<file path="src/rtl/edge_arb_pkg.sv">
// Shared definitions for the edge event arbiter: FSM encoding and a width helper.
package edge_arb_pkg;

    localparam logic [0:0] ST_IDLE  = 1'b0;
    localparam logic [0:0] ST_OFFER = 1'b1;

    // Smallest width able to index 'value' entries (at least 1).
    function automatic int unsigned clog2(input int unsigned value);
        int unsigned width;
        width = 1;
        while ((32'd1 << width) < value) begin
            width = width + 1;
        end
        return width;
    endfunction

endpackage

</file>
<file path="src/rtl/negedge_sync_cell.sv">
// Synchroniser chain plus falling-edge detector for one asynchronous event line.
module negedge_sync_cell #(
    parameter int unsigned SYNC_STAGES = 2
) (
    input  logic clk,
    input  logic reset,
    input  logic line,
    output logic fall
);

    logic [SYNC_STAGES-1:0] sync_q;
    logic                   prev_q;

    // Zero on reset, so a line held low across reset never looks like a fall.
    always_ff @(posedge clk) begin
        if (!reset) begin
            sync_q <= '0;
            prev_q <= 1'b0;
        end else begin
            sync_q <= {sync_q[SYNC_STAGES-2:0], line};
            prev_q <= sync_q[SYNC_STAGES-1];
        end
    end

    assign fall = prev_q & ~sync_q[SYNC_STAGES-1];

endmodule

</file>
<file path="src/rtl/edge_event_arbiter.sv">
// Queues falling edges from N async lines and hands them out round-robin over valid/ready.
module edge_event_arbiter
    import edge_arb_pkg::*;
#(
    parameter int unsigned N           = 4,
    parameter int unsigned IDW         = clog2(N),
    parameter int unsigned SYNC_STAGES = 2
) (
    input  logic           clk,
    input  logic           reset,
    input  logic [N-1:0]   I,
    input  logic [N-1:0]   en,
    output logic           ev_valid,
    input  logic           ev_ready,
    output logic [IDW-1:0] ev_id,
    output logic           ev_ovf,
    output logic           busy
);

    logic [N-1:0]   fall;
    logic [N-1:0]   pending_q, pending_d;
    logic [N-1:0]   ovf_q, ovf_d;
    logic [0:0]     state_q, state_d;
    logic [IDW-1:0] last_grant_q, last_grant_d;
    logic           ev_valid_q, ev_valid_d;
    logic [IDW-1:0] ev_id_q, ev_id_d;
    logic           ev_ovf_q, ev_ovf_d;

    logic           handshake;
    logic           load;
    logic [N-1:0]   load_mask;
    logic [N-1:0]   eligible;
    logic [IDW-1:0] base;
    logic [IDW-1:0] start;
    logic [2*N-1:0] doubled;
    logic [2*N-1:0] shifted;
    logic [N-1:0]   rotated;
    logic [IDW-1:0] offset;
    logic [IDW-1:0] winner;
    logic           found;

    for (genvar g = 0; g < N; g++) begin : g_cell
        negedge_sync_cell #(
            .SYNC_STAGES(SYNC_STAGES)
        ) u_cell (
            .clk  (clk),
            .reset(reset),
            .line (I[g]),
            .fall (fall[g])
        );
    end

    assign handshake = ev_valid_q & ev_ready;
    // A disabled channel is never granted, even if its bit is still set this cycle.
    assign eligible  = pending_q & en;
    // On a handshake the just-granted id becomes the new rotation origin immediately.
    assign base      = handshake ? ev_id_q : last_grant_q;

    // Rotate so the channel after 'base' sits at bit 0, then find the first set bit.
    always_comb begin
        start   = IDW'((32'(base) + 32'd1) % N);
        doubled = {eligible, eligible};
        shifted = doubled >> start;
        rotated = shifted[N-1:0];
        found   = 1'b0;
        offset  = '0;
        for (int k = N - 1; k >= 0; k--) begin
            if (rotated[k]) begin
                found  = 1'b1;
                offset = IDW'(k);
            end
        end
        winner = IDW'((32'(start) + 32'(offset)) % N);
    end

    assign load      = found & ((state_q == ST_IDLE) | handshake);
    assign load_mask = load ? ({{(N-1){1'b0}}, 1'b1} << winner) : '0;

    always_comb begin
        state_d      = state_q;
        last_grant_d = last_grant_q;
        ev_valid_d   = ev_valid_q;
        ev_id_d      = ev_id_q;
        ev_ovf_d     = ev_ovf_q;
        case (state_q)
            ST_IDLE: begin
                if (found) begin
                    state_d    = ST_OFFER;
                    ev_valid_d = 1'b1;
                    ev_id_d    = winner;
                    ev_ovf_d   = ovf_q[winner];
                end
            end
            ST_OFFER: begin
                if (handshake) begin
                    last_grant_d = ev_id_q;
                    if (found) begin
                        ev_id_d  = winner;
                        ev_ovf_d = ovf_q[winner];
                    end else begin
                        state_d    = ST_IDLE;
                        ev_valid_d = 1'b0;
                    end
                end
            end
            default: begin
                state_d    = ST_IDLE;
                ev_valid_d = 1'b0;
            end
        endcase
    end

    // A new fall on the channel being loaded starts a fresh pending event with no overflow.
    always_comb begin
        pending_d = pending_q;
        ovf_d     = ovf_q;
        for (int i = 0; i < N; i++) begin
            if (!en[i]) begin
                pending_d[i] = 1'b0;
                ovf_d[i]     = 1'b0;
            end else if (fall[i] && pending_q[i] && !load_mask[i]) begin
                ovf_d[i] = 1'b1;
            end else if (fall[i]) begin
                pending_d[i] = 1'b1;
                ovf_d[i]     = 1'b0;
            end else if (load_mask[i]) begin
                pending_d[i] = 1'b0;
                ovf_d[i]     = 1'b0;
            end
        end
    end

    always_ff @(posedge clk) begin
        if (!reset) begin
            pending_q    <= '0;
            ovf_q        <= '0;
            state_q      <= ST_IDLE;
            last_grant_q <= IDW'(N - 1);
            ev_valid_q   <= 1'b0;
            ev_id_q      <= '0;
            ev_ovf_q     <= 1'b0;
        end else begin
            pending_q    <= pending_d;
            ovf_q        <= ovf_d;
            state_q      <= state_d;
            last_grant_q <= last_grant_d;
            ev_valid_q   <= ev_valid_d;
            ev_id_q      <= ev_id_d;
            ev_ovf_q     <= ev_ovf_d;
        end
    end

    assign ev_valid = ev_valid_q;
    assign ev_id    = ev_id_q;
    assign ev_ovf   = ev_ovf_q;
    assign busy     = (|pending_q) | ev_valid_q;

endmodule

</file>
<file path="config.mk">
export PLATFORM = ihp-sg13g2
export DESIGN_NAME = edge_event_arbiter
export DESIGN_NICKNAME = d
export VERILOG_FILES = /design/src/rtl/edge_arb_pkg.sv /design/src/rtl/negedge_sync_cell.sv /design/src/rtl/edge_event_arbiter.sv
export SDC_FILE = /design/constraint.sdc
export NUM_CORES = 1
export LEC_CHECK = 0
export BUFFER_PORTS_ARGS = -buffer_cell sg13g2_buf_4
export CELL_PAD_IN_SITES_DETAIL_PLACEMENT = 1
export CELL_PAD_IN_SITES_GLOBAL_PLACEMENT = 1
export CORE_UTILIZATION = 46
export CTS_CLUSTER_SIZE = 6
export DETAILED_ROUTE_END_ITERATION = 10
export GPL_ROUTABILITY_DRIVEN = 0
export PLACE_DENSITY = 0.83
export SETUP_SLACK_MARGIN = 0.4
export SLEW_MARGIN = 5
export SYNTH_ARGS = -nofsm -noshare
export SYNTH_HDL_FRONTEND = slang
export SYNTH_SLANG_ARGS = --single-unit
</file>
<file path="constraint.sdc">
create_clock -name clk -period 2 [get_ports clk]
set_clock_uncertainty 0.05 [all_clocks]
set_input_delay 0.2 -clock clk [delete_from_list [all_inputs] [get_ports clk]]
set_output_delay 0.2 -clock clk [all_outputs]
set_load 0.03 [all_outputs]
</file>
After elaboration in Yosys (flattened, before gate mapping)
Index checks and enable logic that the tools add are counted.
{"block": "totals", "regBits": 27, "inputBits": 11, "output_inout_bits": 5, "elab_cells": 118}
{"block": "classes", "addsub": 2, "magnitude_cmp": 1, "n_eq_ne": 3, "shift": 2, "n_mux": 41, "n_bitwise": 18, "n_reduce_logical": 30}
{"operator": "$mux 1", "count": 28}
{"operator": "$reduce_and 2->1", "count": 8}
{"operator": "$mux 2", "count": 7}
{"operator": "$reduce_bool 3->1", "count": 4}
{"operator": "$not 1->1", "count": 9}
{"operator": "$logic_and 1x1->1", "count": 8}
{"operator": "$reduce_bool 2->1", "count": 4}
{"operator": "$shr 8x2->4", "count": 1}
{"operator": "$and 1x1->1", "count": 6}
{"operator": "$pmux 1 s2", "count": 3}
{"operator": "$and 4x4->4", "count": 1}
{"operator": "$logic_not 1->1", "count": 4}
{"operator": "$mux 4", "count": 1}
{"operator": "$ne 2x2->1 const B", "count": 2}
{"operator": "$pmux 2 s2", "count": 1}
{"operator": "$reduce_or 4->1", "count": 1}
{"operator": "$shl 1x2->4 const A", "count": 1}
{"operator": "$lt 2x3->1 const B", "count": 1}
{"operator": "$reduce_and 3->1", "count": 1}
{"operator": "$add 2x1->2 const B", "count": 1}
{"operator": "$add 2x2->2", "count": 1}
{"operator": "$bmux 1 s2", "count": 1}
{"operator": "$ne 2x1->1 const B", "count": 1}
{"operator": "$or 1x1->1", "count": 2}

Longest topological paths before layout
Gate-level depths: netlist (run 1).
{"block": "depth", "ltp_word": 15, "mapped_depth": 8, "depth_no_buf": 7}

By module
From an unflattened synthesis (run 1), not the netlist that was laid out.
{"block": "hier_totals", "cells_unflattened": 162, "hier_area_um2": 2596.3}
{"module": "edge_event_arbiter", "n_inst": 1, "cells_per_inst": 130, "area_each_um2": 1819.8, "seq_area_each_um2": 734.8}
{"module": "negedge_sync_cell", "n_inst": 4, "cells_per_inst": 8, "area_each_um2": 194.1, "seq_area_each_um2": 147.0}

Worst setup path after synthesis (run 1)
No wires, ideal clock.
{"block": "synth_timing", "kind": "register -> register", "start": "reg ev_valid_q (netlist: ev_valid)", "end": "reg ev_ovf_q (netlist: ev_ovf)", "setup_ns": 0.118, "t_arrival_ns": 1.396, "path_slack_ns": 0.436, "path_stages_with_launch": 9, "cell_sequence": "dfrbpq_1 > nand2_2 > mux2_1 > buf_4 > a21o_1 > a221oi_1 > mux2_1 > or2_1 > and4_1"}
{"block": "synth_via", "elab_chain_len": 14}
{"item": "from (decl)", "line_no": "edge_event_arbiter.sv:25", "source": "logic ev_valid_q, ev_valid_d;"}
{"item": "from (signal assigned)", "line_no": "edge_event_arbiter.sv:147", "source": "ev_valid_q <= ev_valid_d;"}
{"item": "$and 1x1->1 (*)", "line_no": "edge_event_arbiter.sv:53", "source": "assign handshake = ev_valid_q & ev_ready;"}
{"item": "$mux 2"}
{"item": "$add 2x1->2", "line_no": "edge_event_arbiter.sv:61", "source": "start = IDW'((32'(base) + 32'd1) % N);"}
{"item": "$shr 8x2->4", "line_no": "edge_event_arbiter.sv:63", "source": "shifted = doubled >> start;"}
{"item": "$mux 2 (4 in series)", "line_no": "edge_event_arbiter.sv:68", "source": "if (rotated[k]) begin"}
{"item": "$add 2x2->2", "line_no": "edge_event_arbiter.sv:73", "source": "winner = IDW'((32'(start) + 32'(offset)) % N);"}
{"item": "$bmux 1 s2", "line_no": "edge_event_arbiter.sv:91, edge_event_arbiter.sv:99"}
{"item": "$mux 1 (not written as such)", "line_no": "edge_event_arbiter.sv:91, edge_event_arbiter.sv:99"}
{"item": "$mux 1", "line_no": "edge_event_arbiter.sv:87, edge_event_arbiter.sv:97"}
{"item": "$mux 1", "line_no": "edge_event_arbiter.sv:95", "source": "if (handshake) begin"}
{"item": "$pmux 1 s2", "line_no": "edge_event_arbiter.sv:85", "source": "case (state_q)"}
{"item": "to (signal assigned)", "line_no": "edge_event_arbiter.sv:149", "source": "ev_ovf_q <= ev_ovf_d;"}
{"item": "to (decl)", "line_no": "edge_event_arbiter.sv:27", "source": "logic ev_ovf_q, ev_ovf_d;"}
Every way passes the cells marked *; elsewhere a longest branch is shown, timed or not. The select of a mux whose other input is x is not followed.
A chain may end at the register's enable or synchronous reset.

Final worst setup path (run 1)
Same ends and word-level chain as after synthesis.

==> metrics.md, run 1 <==
| Metric | Value |
|---|---|
| Status | `completed` |
| Total track usage | `5.28%` |
| Worst setup margin | `0.515 ns` |
| Core Area | `0.00527 mm²` |
| Clock Latency Late Sink | `0.20 ns` |
| # DRC | `0` |
| Worst min-delay path class | `input pin to register` |
| Well Taps | `0` |
| Seq/Total Area, Yosys | `52.8%` |
| Syn-to-layout area delta | `19.8%` |
| Hold_buf cts | `0` |
| Total design power | `1.00 mW` |
| Drt total wl | `4250 µm` |
| Clock Tree Root | `buf_4` |
| Post-synth top area cell | `dfrbpq_1` |
| Mean post-synth cell area | `17.0 µm²` |
| Fin Setup TNS | `0 ns` |
| Slew HR | `89.3%` |
| Slowest stage delay, CP | `0.22 ns` |
| N_diodes | `0` |
| Peak supply drop | `3.45 mV` |
| Row cnt | `19` |
| Initial Util | `47.5%` |
| Dpl cell area | `0.00289 mm²` |
| Pwr/cell area | `334 mW/mm²` |
| Die Area | `0.0118 mm²` |
| Hold Vio Cnt, Final | `0` |
| Clock tree sinks | `27` |
| Count leader, synth | `dfrbpq_1` |
| Metal4 Wirelength | `112 µm` |
| Crit path arrival time | `1.51 ns` |
| Worst-Margin Slew | `0.268 ns` |
| Dpl ws | `0.398 ns` |
| DRT Pass-1 Iters | `4` |
| Slowest CP cell | `dfrbpq_2` |
| Hpwl dp | `3290 µm` |
| Number of placed I/O pins | `16` |
| Maxcap violations | `0` |
| Mean routed wirelength per cell | `21.6 µm` |
| Initial antenna violation count | `0` |
| Post-synthesis instance area | `0.00251 mm²` |
| Wl on Metal2 | `2350 µm` |
| Setup Viol. Count Final | `0` |
| Critical path endpoint category | `register` |
| Total grt overflow | `0` |
| Synthesized flop and latch total | `27` |
| First-pass GRT wire length | `7080 µm` |
| Fmax | `0.674 GHz` |
| PortBufs | `15` |
| Vias in the first global route | `1,166` |
| Leakage | `135 nW` |
| Max-slew violation count | `0` |
| DR vias | `1,112` |
| Avg Vias per Cell | `5.64` |
| Crit path kind | `register to register` |
| Clock slew at reported path FFs | `0.05 ns` |
| Final Instance Area | `0.00300 mm²` |
| Nets | `209` |
| Die X | `109 µm` |
| Largest net degree at the start of global routing | `9` |
| Max-fanout violation count | `0` |
| Die H | `109 µm` |
| Fin crit period | `1.48 ns` |
| Peak fanout along the critical path | `7` |
| DRT antenna net count | `0` |
| Fillers | `370` |
| Synth cell types | `27` |
| CP Launch Type | `register` |
| WP data required | `2.03 ns` |
| DRT iter0 DRCs | `100` |
| Number of CTS-inserted buffers | `5` |
| YS warnings | `1` |
| TritonCTS clock tree | `done` |
| Metal3 routed WL | `1780 µm` |
| H-tree depth | `2` |
| Top cells by area, synth | `dfrbpq_1 53%, and2_1 7.2%, nand2_1 4.9%` |
| Commonest cells post-synth | `27 x dfrbpq_1, 20 x and2_1, 17 x nand2_1` |
| CTS Buffer Depth | `2` |
| Final period util | `74.2%` |
| Post-Syn Instances | `147` |
| RSZ-0062 raised after global routing | `no` |
| Main synth FF type | `dfrbpq_1` |
| Share of post-route cells with drive strength above 1 | `14.7%` |
| Crit path cell chain | `nand2_2 -> mux2_1 -> buf_2 -> nor4_1 -> a221oi_1 -> buf_2 -> mux2_1 -> or2_1 -> and4_1` |
| Top cell type's share of synthesized area | `52.8%` |
| Worst hold slack | `0.104 ns` |
[worst max-delay path: cells and delay by family, from the launching register on]
kind,cells,cell delay (ns)
simple gates,4,0.47
mux,2,0.30
buf+inv,2,0.24
flops,1,0.22
compound gates,1,0.08
[final timing paths]
kind / from / to / slack (ns) / depth (start not counted)
worst max-delay path: ev_valid$_SDFFE_PN0P_ / ev_ovf$_SDFFE_PN0P_ / 0.52 / 9
worst min-delay path: I[2] / g_cell[2].u_cell.sync_q[0]$_SDFF_PN0_ / 0.10 / 2
worst max register to register: ev_valid$_SDFFE_PN0P_ / ev_ovf$_SDFFE_PN0P_ / 0.52 / 9
worst min register to register: g_cell[1].u_cell.sync_q[0]$_SDFF_PN0_ / g_cell[1].u_cell.sync_q[1]$_SDFF_PN0_ / 0.22 / 1
[sequential cells by signal (all words and copies together) (netlist names)]
| signal | count |
|---|---|
| g_cell.u_cell.sync_q | 8 |
| g_cell.u_cell.prev_q | 4 |
| ovf_q | 4 |
| pending_q | 4 |
| ev_id | 2 |
| last_grant_q | 2 |
| ev_ovf | 1 |
| ev_valid | 1 |
| state_q | 1 |
[through the flow]
| step | utilization, % | instances |
|---|---|---|
| 6_report | 56.9 | 197 |
| 3_3_place_gp | 54.8 | 188 |
| 2_1_floorplan | - | 173 |
| 4_1_cts | 56.3 | 194 |
| 3_5_place_dp | 54.8 | 188 |
| 5_1_grt | 56.9 | 197 |
[layer usage]
metal / vias to the layer above / share of wire (%) / global-route usage (%)
Metal1: 597 / - / -
Metal4: 0 / 2.6 / 0
Metal3: 25 / 42 / 7.88
Metal5: - / 0 / 0
Metal2: 490 / 55 / 14.1
[what timing repair did]
item                       CTS  global route
gates resized for setup      0             4
setup buffers                0             3
setup endpoints to repair    0             8
[report_power, final]
group          internal, mW  switching [mW]
Clock                0.0940           0.113
Sequential            0.737         0.00492
Combinational        0.0263          0.0296
[kinds of logic (layout without fill, tap and decap cells)]
family | count (synthesis) | after routing | synth area share (%)
AOI/OAI and AO/OA | 28 | 28 | 11.4
xor gates and xnor gates | 4 | 4 | 2.32
buffers and inverters | 6 | 30 | 2.46
DFF | 27 | 27 | 52.8
muxes | 6 | 6 | 4.49
other | 1 | 27 | 0.290
and+or+nand+nor | 75 | 75 | 26.2
[placed cells by master, fill, tap and decap left out, drive strengths merged]
cell type,instances
tiehi,27
dfrbpq,27
buf,27
and2,20
nand2,18
o21ai,12
nor2,12
a21oi,9
nand2b,6
mux2,6
nand3,5
a221oi,5
or2,4
nor2b,3
inv,3
nor4,2
xnor2,2
xor2,2
nand3b,2
and4,2
a22oi,1
a21o,1
or3,1
[final cells by class]
cell class | instances | area, µm² | area share [%]
clock buffer | 5 | 72.6 | 2.42
clock inverter | 1 | 5.44 | 0.181
inverter | 2 | 10.9 | 0.363
multi-input combinational | 113 | 1120 | 37.3
sequential | 27 | 1320 | 44.1
tie | 27 | 196 | 6.53
timing repair buffer | 22 | 272 | 9.06
Note: power is estimated with default switching activity, not from simulation.
==> run 2, diff against run 1 <==
==> constraint.sdc (replaced) <==
create_clock -name clk -period 1.49 [get_ports clk]
set_clock_uncertainty 0.05 [all_clocks]
set_input_delay 0.149 -clock clk [delete_from_list [all_inputs] [get_ports clk]]
set_output_delay 0.149 -clock clk [all_outputs]
set_load 0.03 [all_outputs]
==> run 2 against run 1 <==
Design area rose by 6.0%; wire length grew 14%; worst hold slack worse by 0.054 ns; via count grew 4.4%; critical path depth decreased by 1; non-clock buffer count increased by 14; clock-buffer cell count grew 2; sequential share of layout area down 2.3 points; combinational power up 50%; global-route usage increased by 0.56 points; die area did not move; power rose by 37%; critical endpoint unchanged; largest cell class unchanged.
==> metrics.md, run 2 (same netlist as run 1, synthesis figures left out) <==
| Metric | Value |
|---|---|
| R2R setup slack | `0.04 ns (-0.47 ns)` |
| Final Instance Area | `0.00318 mm² (+6.0%)` |
| Max FFs per register | `8 (unchanged)` |
| Clock tree sinks | `27 (unchanged)` |
| Worst setup margin | `0.0444 ns (-0.471 ns)` |
| H-tree depth | `2 (unchanged)` |
| Share of post-route cells with drive strength above 1 | `19.2% (+4.5 points)` |
| Setup Viol. Count Final | `0 (unchanged)` |
| FF-to-FF End | `ev_ovf$_SDFFE_PN0P_` |
| Core Area | `0.00527 mm² (unchanged)` |
| Leakage | `122 nW (-9.7%)` |
| TritonCTS clock tree | `done` |
| Slowest stage delay, CP | `0.22 ns (about the same)` |
| Critical path endpoint category | `register` |
| Nets | `223 (+6.7%)` |
| Die Area | `0.0118 mm² (unchanged)` |
| Sw frac | `14.8% (+0.17 points)` |
| Maxcap violations | `0 (unchanged)` |
| Syn-to-layout area delta | `27.0%` |
| First-pass GRT wire length | `7600 µm (+7.3%)` |
| Cell internal pwr | `1.17 mW (+37%)` |
| Vias in the first global route | `1,229 (+5.4%)` |
| Initial Util | `47.5% (unchanged)` |
| Crit path kind | `register to register` |
| End of the worst hold path | `g_cell[2].u_cell.sync_q[0]$_SDFF_PN0_` |
| Number of placed I/O pins | `16 (unchanged)` |
| Total grt overflow | `0 (unchanged)` |
| WHS Path Cells | `2 (unchanged)` |
| Number of CTS-inserted buffers | `5 (unchanged)` |
| Sw power | `204 µW (+38%)` |
| Avg Vias per Cell | `5.45 (-3.4%)` |
| # DRC | `0 (unchanged)` |
| Hold Vio Cnt, Final | `0 (unchanged)` |
| PortBufs | `15 (unchanged)` |
| Slowest CP cell | `mux2_2` |
| Worst min-delay path class | `input pin to register` |
| CTS Buffer Depth | `2 (unchanged)` |
| DRT iter0 DRCs | `76 (-24%)` |
| Total track usage | `5.84% (+0.56 points)` |
| Hpwl dp | `3430 µm (+4.3%)` |
| Die X | `109 µm (unchanged)` |
| Clock Latency Late Sink | `0.20 ns (about the same)` |
| Combinational fraction of design power | `6.1% (+0.5 points)` |
| Fmax | `0.692 GHz (+2.7%)` |
| DR vias | `1,161 (+4.4%)` |
| Dpl ws | `0.0460 ns (-0.352 ns)` |
| Max-slew violation count | `0 (unchanged)` |
| Die H | `109 µm (unchanged)` |
| Well Taps | `0 (unchanged)` |
| Reg2reg path depth | `8 (-1)` |
| Fin crit period | `1.45 ns (-0.0390 ns)` |
| DRT Pass-1 Iters | `4 (unchanged)` |
| Crit path cell chain | `nand2_2 -> mux2_2 -> a21o_1 -> a221oi_1 -> buf_1 -> mux2_1 -> or2_1 -> and4_1` |
| Drt total wl | `4830 µm (+14%)` |
| Max-fanout violation count | `0 (unchanged)` |
| Clock Tree Root | `buf_4` |
| Row cnt | `19 (unchanged)` |
| Peak fanout along the critical path | `5 (-2)` |
| Clock power frac | `21.4% (+0.8 points)` |
| Crit path arrival time | `1.48 ns (-0.03 ns)` |
| Mean routed wirelength per cell | `22.7 µm (+5.3%)` |
| Kind of cell adding the most delay to the critical path | `multiplexers` |
| Status | `completed` |
| Sequential power share | `72.5% (-1.3 points)` |
| CP bufs+invs | `1 (-1)` |
| Initial antenna violation count | `0 (unchanged)` |
| Fin Setup TNS | `0 ns (unchanged)` |
| RSZ-0062 raised after global routing | `yes` |
| Slew HR | `92.2% (+2.9 points)` |
| Worst-Margin Slew | `0.196 ns (-0.0722 ns)` |
| Most frequent cells in the layout | `27 x tiehi, 23 x dfrbpq_1, 22 x buf_4` |
| Clock slew at reported path FFs | `0.05 ns (about the same)` |
| Peak supply drop | `2.93 mV (-15%)` |
| FF-to-FF Start | `ev_valid$_SDFFE_PN0P_` |
| N_diodes | `0 (unchanged)` |
| Biggest register | `g_cell.u_cell.sync_q` |
| CP Launch Type | `register` |
| Most common cell after layout, fill and taps aside | `tiehi` |
| WP data required | `1.52 ns (-0.51 ns)` |
| Final period util | `97.0% (+23 points)` |
| Fillers | `362 (-2.2%)` |
| Dpl cell area | `0.00290 mm² (+0.44%)` |
| Hold path startpoint | `I[2]` |
| Pwr/cell area | `432 mW/mm² (+29%)` |
| Largest net degree at the start of global routing | `9 (unchanged)` |
| DRT antenna net count | `0 (unchanged)` |
-- run 2: worst register-to-register path, stage by stage, from the launching register on --
cell and delay, ns:
dfrbpq_2 0.20, nand2_2 0.05, mux2_2 0.22, a21o_1 0.12, a221oi_1 0.21, buf_1 0.13
mux2_1 0.17, or2_1 0.10, and4_1 0.09
-- run 2: layer usage --
layer	share of wire, %	routed length (µm)	vias up	track usage, %
Metal5	0	0	-	0
Metal1	-	-	628	-
Metal4	4.0	192	0	0
Metal2	59	2830	503	16.5
Metal3	37	1810	30	8.00
-- run 2: power groups by stage --
stage	Clock (mW)	Sequential, mW	Combinational [mW]
4_1_cts	0.309	0.995	0.0785
3_5_place_dp	0	1.01	0.0738
5_1_grt	0.341	0.995	0.0927
6_report	0.295	0.996	0.0838
3_3_place_gp	0	1.01	0.0716
2_1_floorplan	0	1.01	0.0425
-- run 2: final cells by class --
type / instances / area [µm²] / share of cell area [%]
timing repair buffer: 36 / 406 / 12.8
inverter: 2 / 10.9 / 0.342
clock inverter: 1 / 5.44 / 0.171
tie: 27 / 196 / 6.16
clock buffer: 7 / 87.1 / 2.74
multi-input combinational: 113 / 1150 / 36.0
sequential: 27 / 1330 / 41.8
-- run 2: how the worst max path moves through the flow --
| stage | start | endpoint | slack, ns | depth (start not counted) |
|---|---|---|---|---|
| detailed placement | ev_ready | ev_ovf$_SDFFE_PN0P_ | 0.05 | 9 |
| global placement | ev_ready | ev_ovf$_SDFFE_PN0P_ | 0.09 | 9 |
| global route | ev_valid$_SDFFE_PN0P_ | ev_ovf$_SDFFE_PN0P_ | -0.004 | 8 |
| floorplan | ev_valid$_SDFFE_PN0P_ | ev_ovf$_SDFFE_PN0P_ | 0.01 | 8 |
| CTS | ev_valid$_SDFFE_PN0P_ | ev_ovf$_SDFFE_PN0P_ | 0.15 | 8 |
| finish | ev_valid$_SDFFE_PN0P_ | ev_ovf$_SDFFE_PN0P_ | 0.04 | 8 |
-- run 2: through the flow --
| step | power, mW | utilization (%) | cells | hold WS (ns) |
|---|---|---|---|---|
| 2_1_floorplan | 1.05 | - | 173 | 0.185 |
| 3_3_place_gp | 1.08 | 55.0 | 189 | 0.203 |
| 3_5_place_dp | 1.08 | 55.0 | 189 | 0.207 |
| 4_1_cts | 1.38 | 59.0 | 208 | 0.0414 |
| 5_1_grt | 1.43 | 60.3 | 213 | 0.0285 |
| 6_report | 1.37 | 60.3 | 213 | 0.0498 |
-- run 2: what timing repair did --
action / 4_1_cts / 5_1_grt
endpoints found under the setup margin: 11 / 13
pin swaps: 7 / 12
hold buffers: 0 / 0
gates resized for setup: 8 / 4
setup buffers: 11 / 5
==> run 3, diff against run 2 <==
--- a/config.mk
+++ b/config.mk
@@ -8,11 +8,12 @@
 export BUFFER_PORTS_ARGS = -buffer_cell sg13g2_buf_4
 export CELL_PAD_IN_SITES_DETAIL_PLACEMENT = 1
 export CELL_PAD_IN_SITES_GLOBAL_PLACEMENT = 1
-export CORE_UTILIZATION = 46
+export CORE_UTILIZATION = 48
+export CTS_BUF_LIST = sg13g2_buf_4
 export CTS_CLUSTER_SIZE = 6
 export DETAILED_ROUTE_END_ITERATION = 10
 export GPL_ROUTABILITY_DRIVEN = 0
-export PLACE_DENSITY = 0.83
+export PLACE_DENSITY = 0.86
 export SETUP_SLACK_MARGIN = 0.4
 export SLEW_MARGIN = 5
 export SYNTH_ARGS = -nofsm -noshare
==> run 3 against run 2 <==
Core utilization grew 4.7 points; highest routed layer unchanged; global-route usage grew 0.84 points; non-clock buffer count shrank 1; worst hold slack lost 0.0069 ns; sequential share of layout area grew 0.30 points; clock power is essentially flat; wire length grew 11%; via count grew 8.4%; fmax grew 1.3%; cell count shrank 0.47%; sequential power is essentially flat; critical path depth grew 1.
==> metrics.md, run 3 (same netlist as run 1, synthesis figures left out) <==
| Metric | Value |
|---|---|
| DRT antenna net count | `0 (unchanged)` |
| Fillers | `339 (-6.4%)` |
| Max-fanout violation count | `0 (unchanged)` |
| Reg2reg path depth | `9 (+1)` |
| Dpl cell area | `0.00290 mm² (unchanged)` |
| Register Area | `0.00133 mm² (+0.14%)` |
| Fin Setup TNS | `0 ns (unchanged)` |
| Hold_buf cts | `0 (unchanged)` |
| CP bufs+invs | `2 (+1)` |
| Crit path arrival time | `1.46 ns (-0.02 ns)` |
| Clock tree sinks | `27 (unchanged)` |
| Mean routed wirelength per cell | `25.4 µm (+12%)` |
| DR vias | `1,259 (+8.4%)` |
| Number of placed I/O pins | `16 (unchanged)` |
| Core Area | `0.00487 mm² (-7.7%)` |
| WHS Path Cells | `2 (unchanged)` |
| Max FFs per register | `8 (unchanged)` |
| N_diodes | `0 (unchanged)` |
| RSZ-0062 raised after global routing | `yes` |
| R2R setup slack | `0.06 ns (+0.02 ns)` |
| Fin crit period | `1.43 ns (-0.0181 ns)` |
| Hold Vio Cnt, Final | `0 (unchanged)` |
| FF-to-FF Start | `ev_valid$_SDFFE_PN0P_` |
| Fin util | `65.0% (+4.7 points)` |
| Largest net degree at the start of global routing | `9 (unchanged)` |
| Hpwl dp | `3550 µm (+3.3%)` |
| Clock Latency Late Sink | `0.21 ns (about the same)` |
| PortBufs | `15 (unchanged)` |
| Peak fanout along the critical path | `4 (-1)` |
| Wl on Metal2 | `2930 µm (+3.5%)` |
| Drt total wl | `5380 µm (+11%)` |
| H-tree depth | `2 (unchanged)` |
| Die X | `107 µm (-1.4%)` |
| CP Launch Type | `register` |
| Worst path most repeated cell | `buf_1` |
| Max-slew violation count | `0 (unchanged)` |
| Stages on worst setup path | `9 (+1)` |
| Peak supply drop | `4.76 mV (+62%)` |
| Share of post-route cells with drive strength above 1 | `18.4% (-0.85 points)` |
| Status | `completed` |
| Worst hold slack | `0.0429 ns (-0.00692 ns)` |
| Vias in the first global route | `1,301 (+5.9%)` |
| Hold path startpoint | `I[0]` |
| Crit path cell chain | `nand2_2 -> buf_1 -> mux2_2 -> a221oi_1 -> o21ai_1 -> buf_1 -> nand2_1 -> or2_1 -> and4_1` |
| Clock slew at reported path FFs | `0.06 ns (about the same)` |
| CTS Buffer Depth | `2 (unchanged)` |
| Die Area | `0.0115 mm² (-2.8%)` |
| Final period util | `95.8% (-1.2 points)` |
| Fmax | `0.701 GHz (+1.3%)` |
| Number of CTS-inserted buffers | `5 (unchanged)` |
| Biggest register | `g_cell.u_cell.sync_q` |
| Total grt overflow | `0 (unchanged)` |
| Pwr/cell area | `435 mW/mm² (+0.81%)` |
| Die H | `107 µm (-1.4%)` |
| Crit path kind | `register to register` |
| Well Taps | `0 (unchanged)` |
| TritonCTS clock tree | `done` |
| Clock Tree Root | `buf_4` |
| Final Instance Area | `0.00316 mm² (-0.57%)` |
| Nets | `222 (-0.45%)` |
| DRT iter0 DRCs | `143 (+88%)` |
| Slew HR | `92.2% (about the same)` |
| Syn-to-layout area delta | `26.3%` |
| WP data required | `1.53 ns (about the same)` |
| Setup Viol. Count Final | `0 (unchanged)` |
| Metal3 routed WL | `2110 µm (+16%)` |
| Kind of cell adding the most delay to the critical path | `simple AND/OR/NAND/NOR gates` |
| Worst min-delay path class | `input pin to register` |
| Slowest CP cell | `mux2_2` |
| Initial Util | `51.5% (+4.0 points)` |
| Worst-Margin Slew | `0.196 ns (+0.000245 ns)` |
| Critical path endpoint category | `register` |
| First-pass GRT wire length | `8050 µm (+6.0%)` |
| Slowest stage delay, CP | `0.21 ns (about the same)` |
| Most frequent cells in the layout | `27 x tiehi, 22 x dfrbpq_1, 21 x buf_4` |
| FF-to-FF End | `ev_ovf$_SDFFE_PN0P_` |
| Top Metal Used | `Metal4` |
| Most common cell after layout, fill and taps aside | `tiehi` |
| Avg Vias per Cell | `5.94 (+9.0%)` |
| Initial antenna violation count | `0 (unchanged)` |
| DRT Pass-1 Iters | `4 (unchanged)` |
| End of the worst hold path | `g_cell[0].u_cell.sync_q[0]$_SDFF_PN0_` |
| Total track usage | `6.67% (+0.84 points)` |
| Maxcap violations | `0 (unchanged)` |
| Row cnt | `18 (-1)` |
| Total design power | `1.38 mW (+0.23%)` |
| Leakage | `95.6 nW (-22%)` |
| # DRC | `0 (unchanged)` |
| Area of the multi-input gates | `0.00114 mm² (-0.16%)` |
| Metal4 Wirelength | `342 µm (+78%)` |
run 3: worst max-delay path by stage:
stage / to / from / slack (ns)
final: ev_ovf$_SDFFE_PN0P_ / ev_valid$_SDFFE_PN0P_ / 0.06
after CTS: ev_ovf$_SDFFE_PN0P_ / ev_valid$_SDFFE_PN0P_ / 0.15
after global placement: ev_ovf$_SDFFE_PN0P_ / ev_ready / 0.11
after floorplan: ev_ovf$_SDFFE_PN0P_ / ev_valid$_SDFFE_PN0P_ / 0.01
after detailed placement: ev_ovf$_SDFFE_PN0P_ / ev_ready / 0.04
after global routing: ev_ovf$_SDFFE_PN0P_ / ev_valid$_SDFFE_PN0P_ / -0.004
run 3: stage by stage:
step / std cells / setup slack [ns]
after CTS: 210 / 0.151
after global placement: 189 / 0.107
after global routing: 212 / -0.00430
after detailed placement: 189 / 0.0446
after floorplan: 173 / 0.0131
final: 212 / 0.0625
run 3: report_power, final:
part | internal (mW) | switching (mW)
logic | 0.0395 | 0.0456
clock network | 0.131 | 0.166
registers | 0.989 | 0.00739
total | 1.16 | 0.219
run 3: repair_timing:
action	4_1_cts	5_1_grt
pin swaps	14	6
setup buffers	13	2
resized for setup	6	6
hold endpoints to repair	0	0
setup endpoints to repair	11	12
run 3: final cells by class:
class	count	share of cell area (%)
clock buffer	5	2.29
tie	27	6.19
multi-input combinational	113	36.2
timing repair buffer	35	12.4
inverter	2	0.344
clock inverter	3	0.516
sequential	27	42.1
run 3: worst reg2reg max path, delay by kind of cell (launching register included):
family                 cells  stage delay [ns]
DFF                        1             0.20
AOI/OAI and AO/OA          2             0.27
buffers and inverters      2             0.19
muxes                      1             0.21
and+or+nand+nor            4             0.38
run 3: routing by layer:
metal | GRT usage (%) | vias to the layer above
Metal5 | 0 | -
Metal4 | 0.980 | 0
Metal3 | 9.31 | 45
Metal2 | 17.5 | 588
Metal1 | - | 626
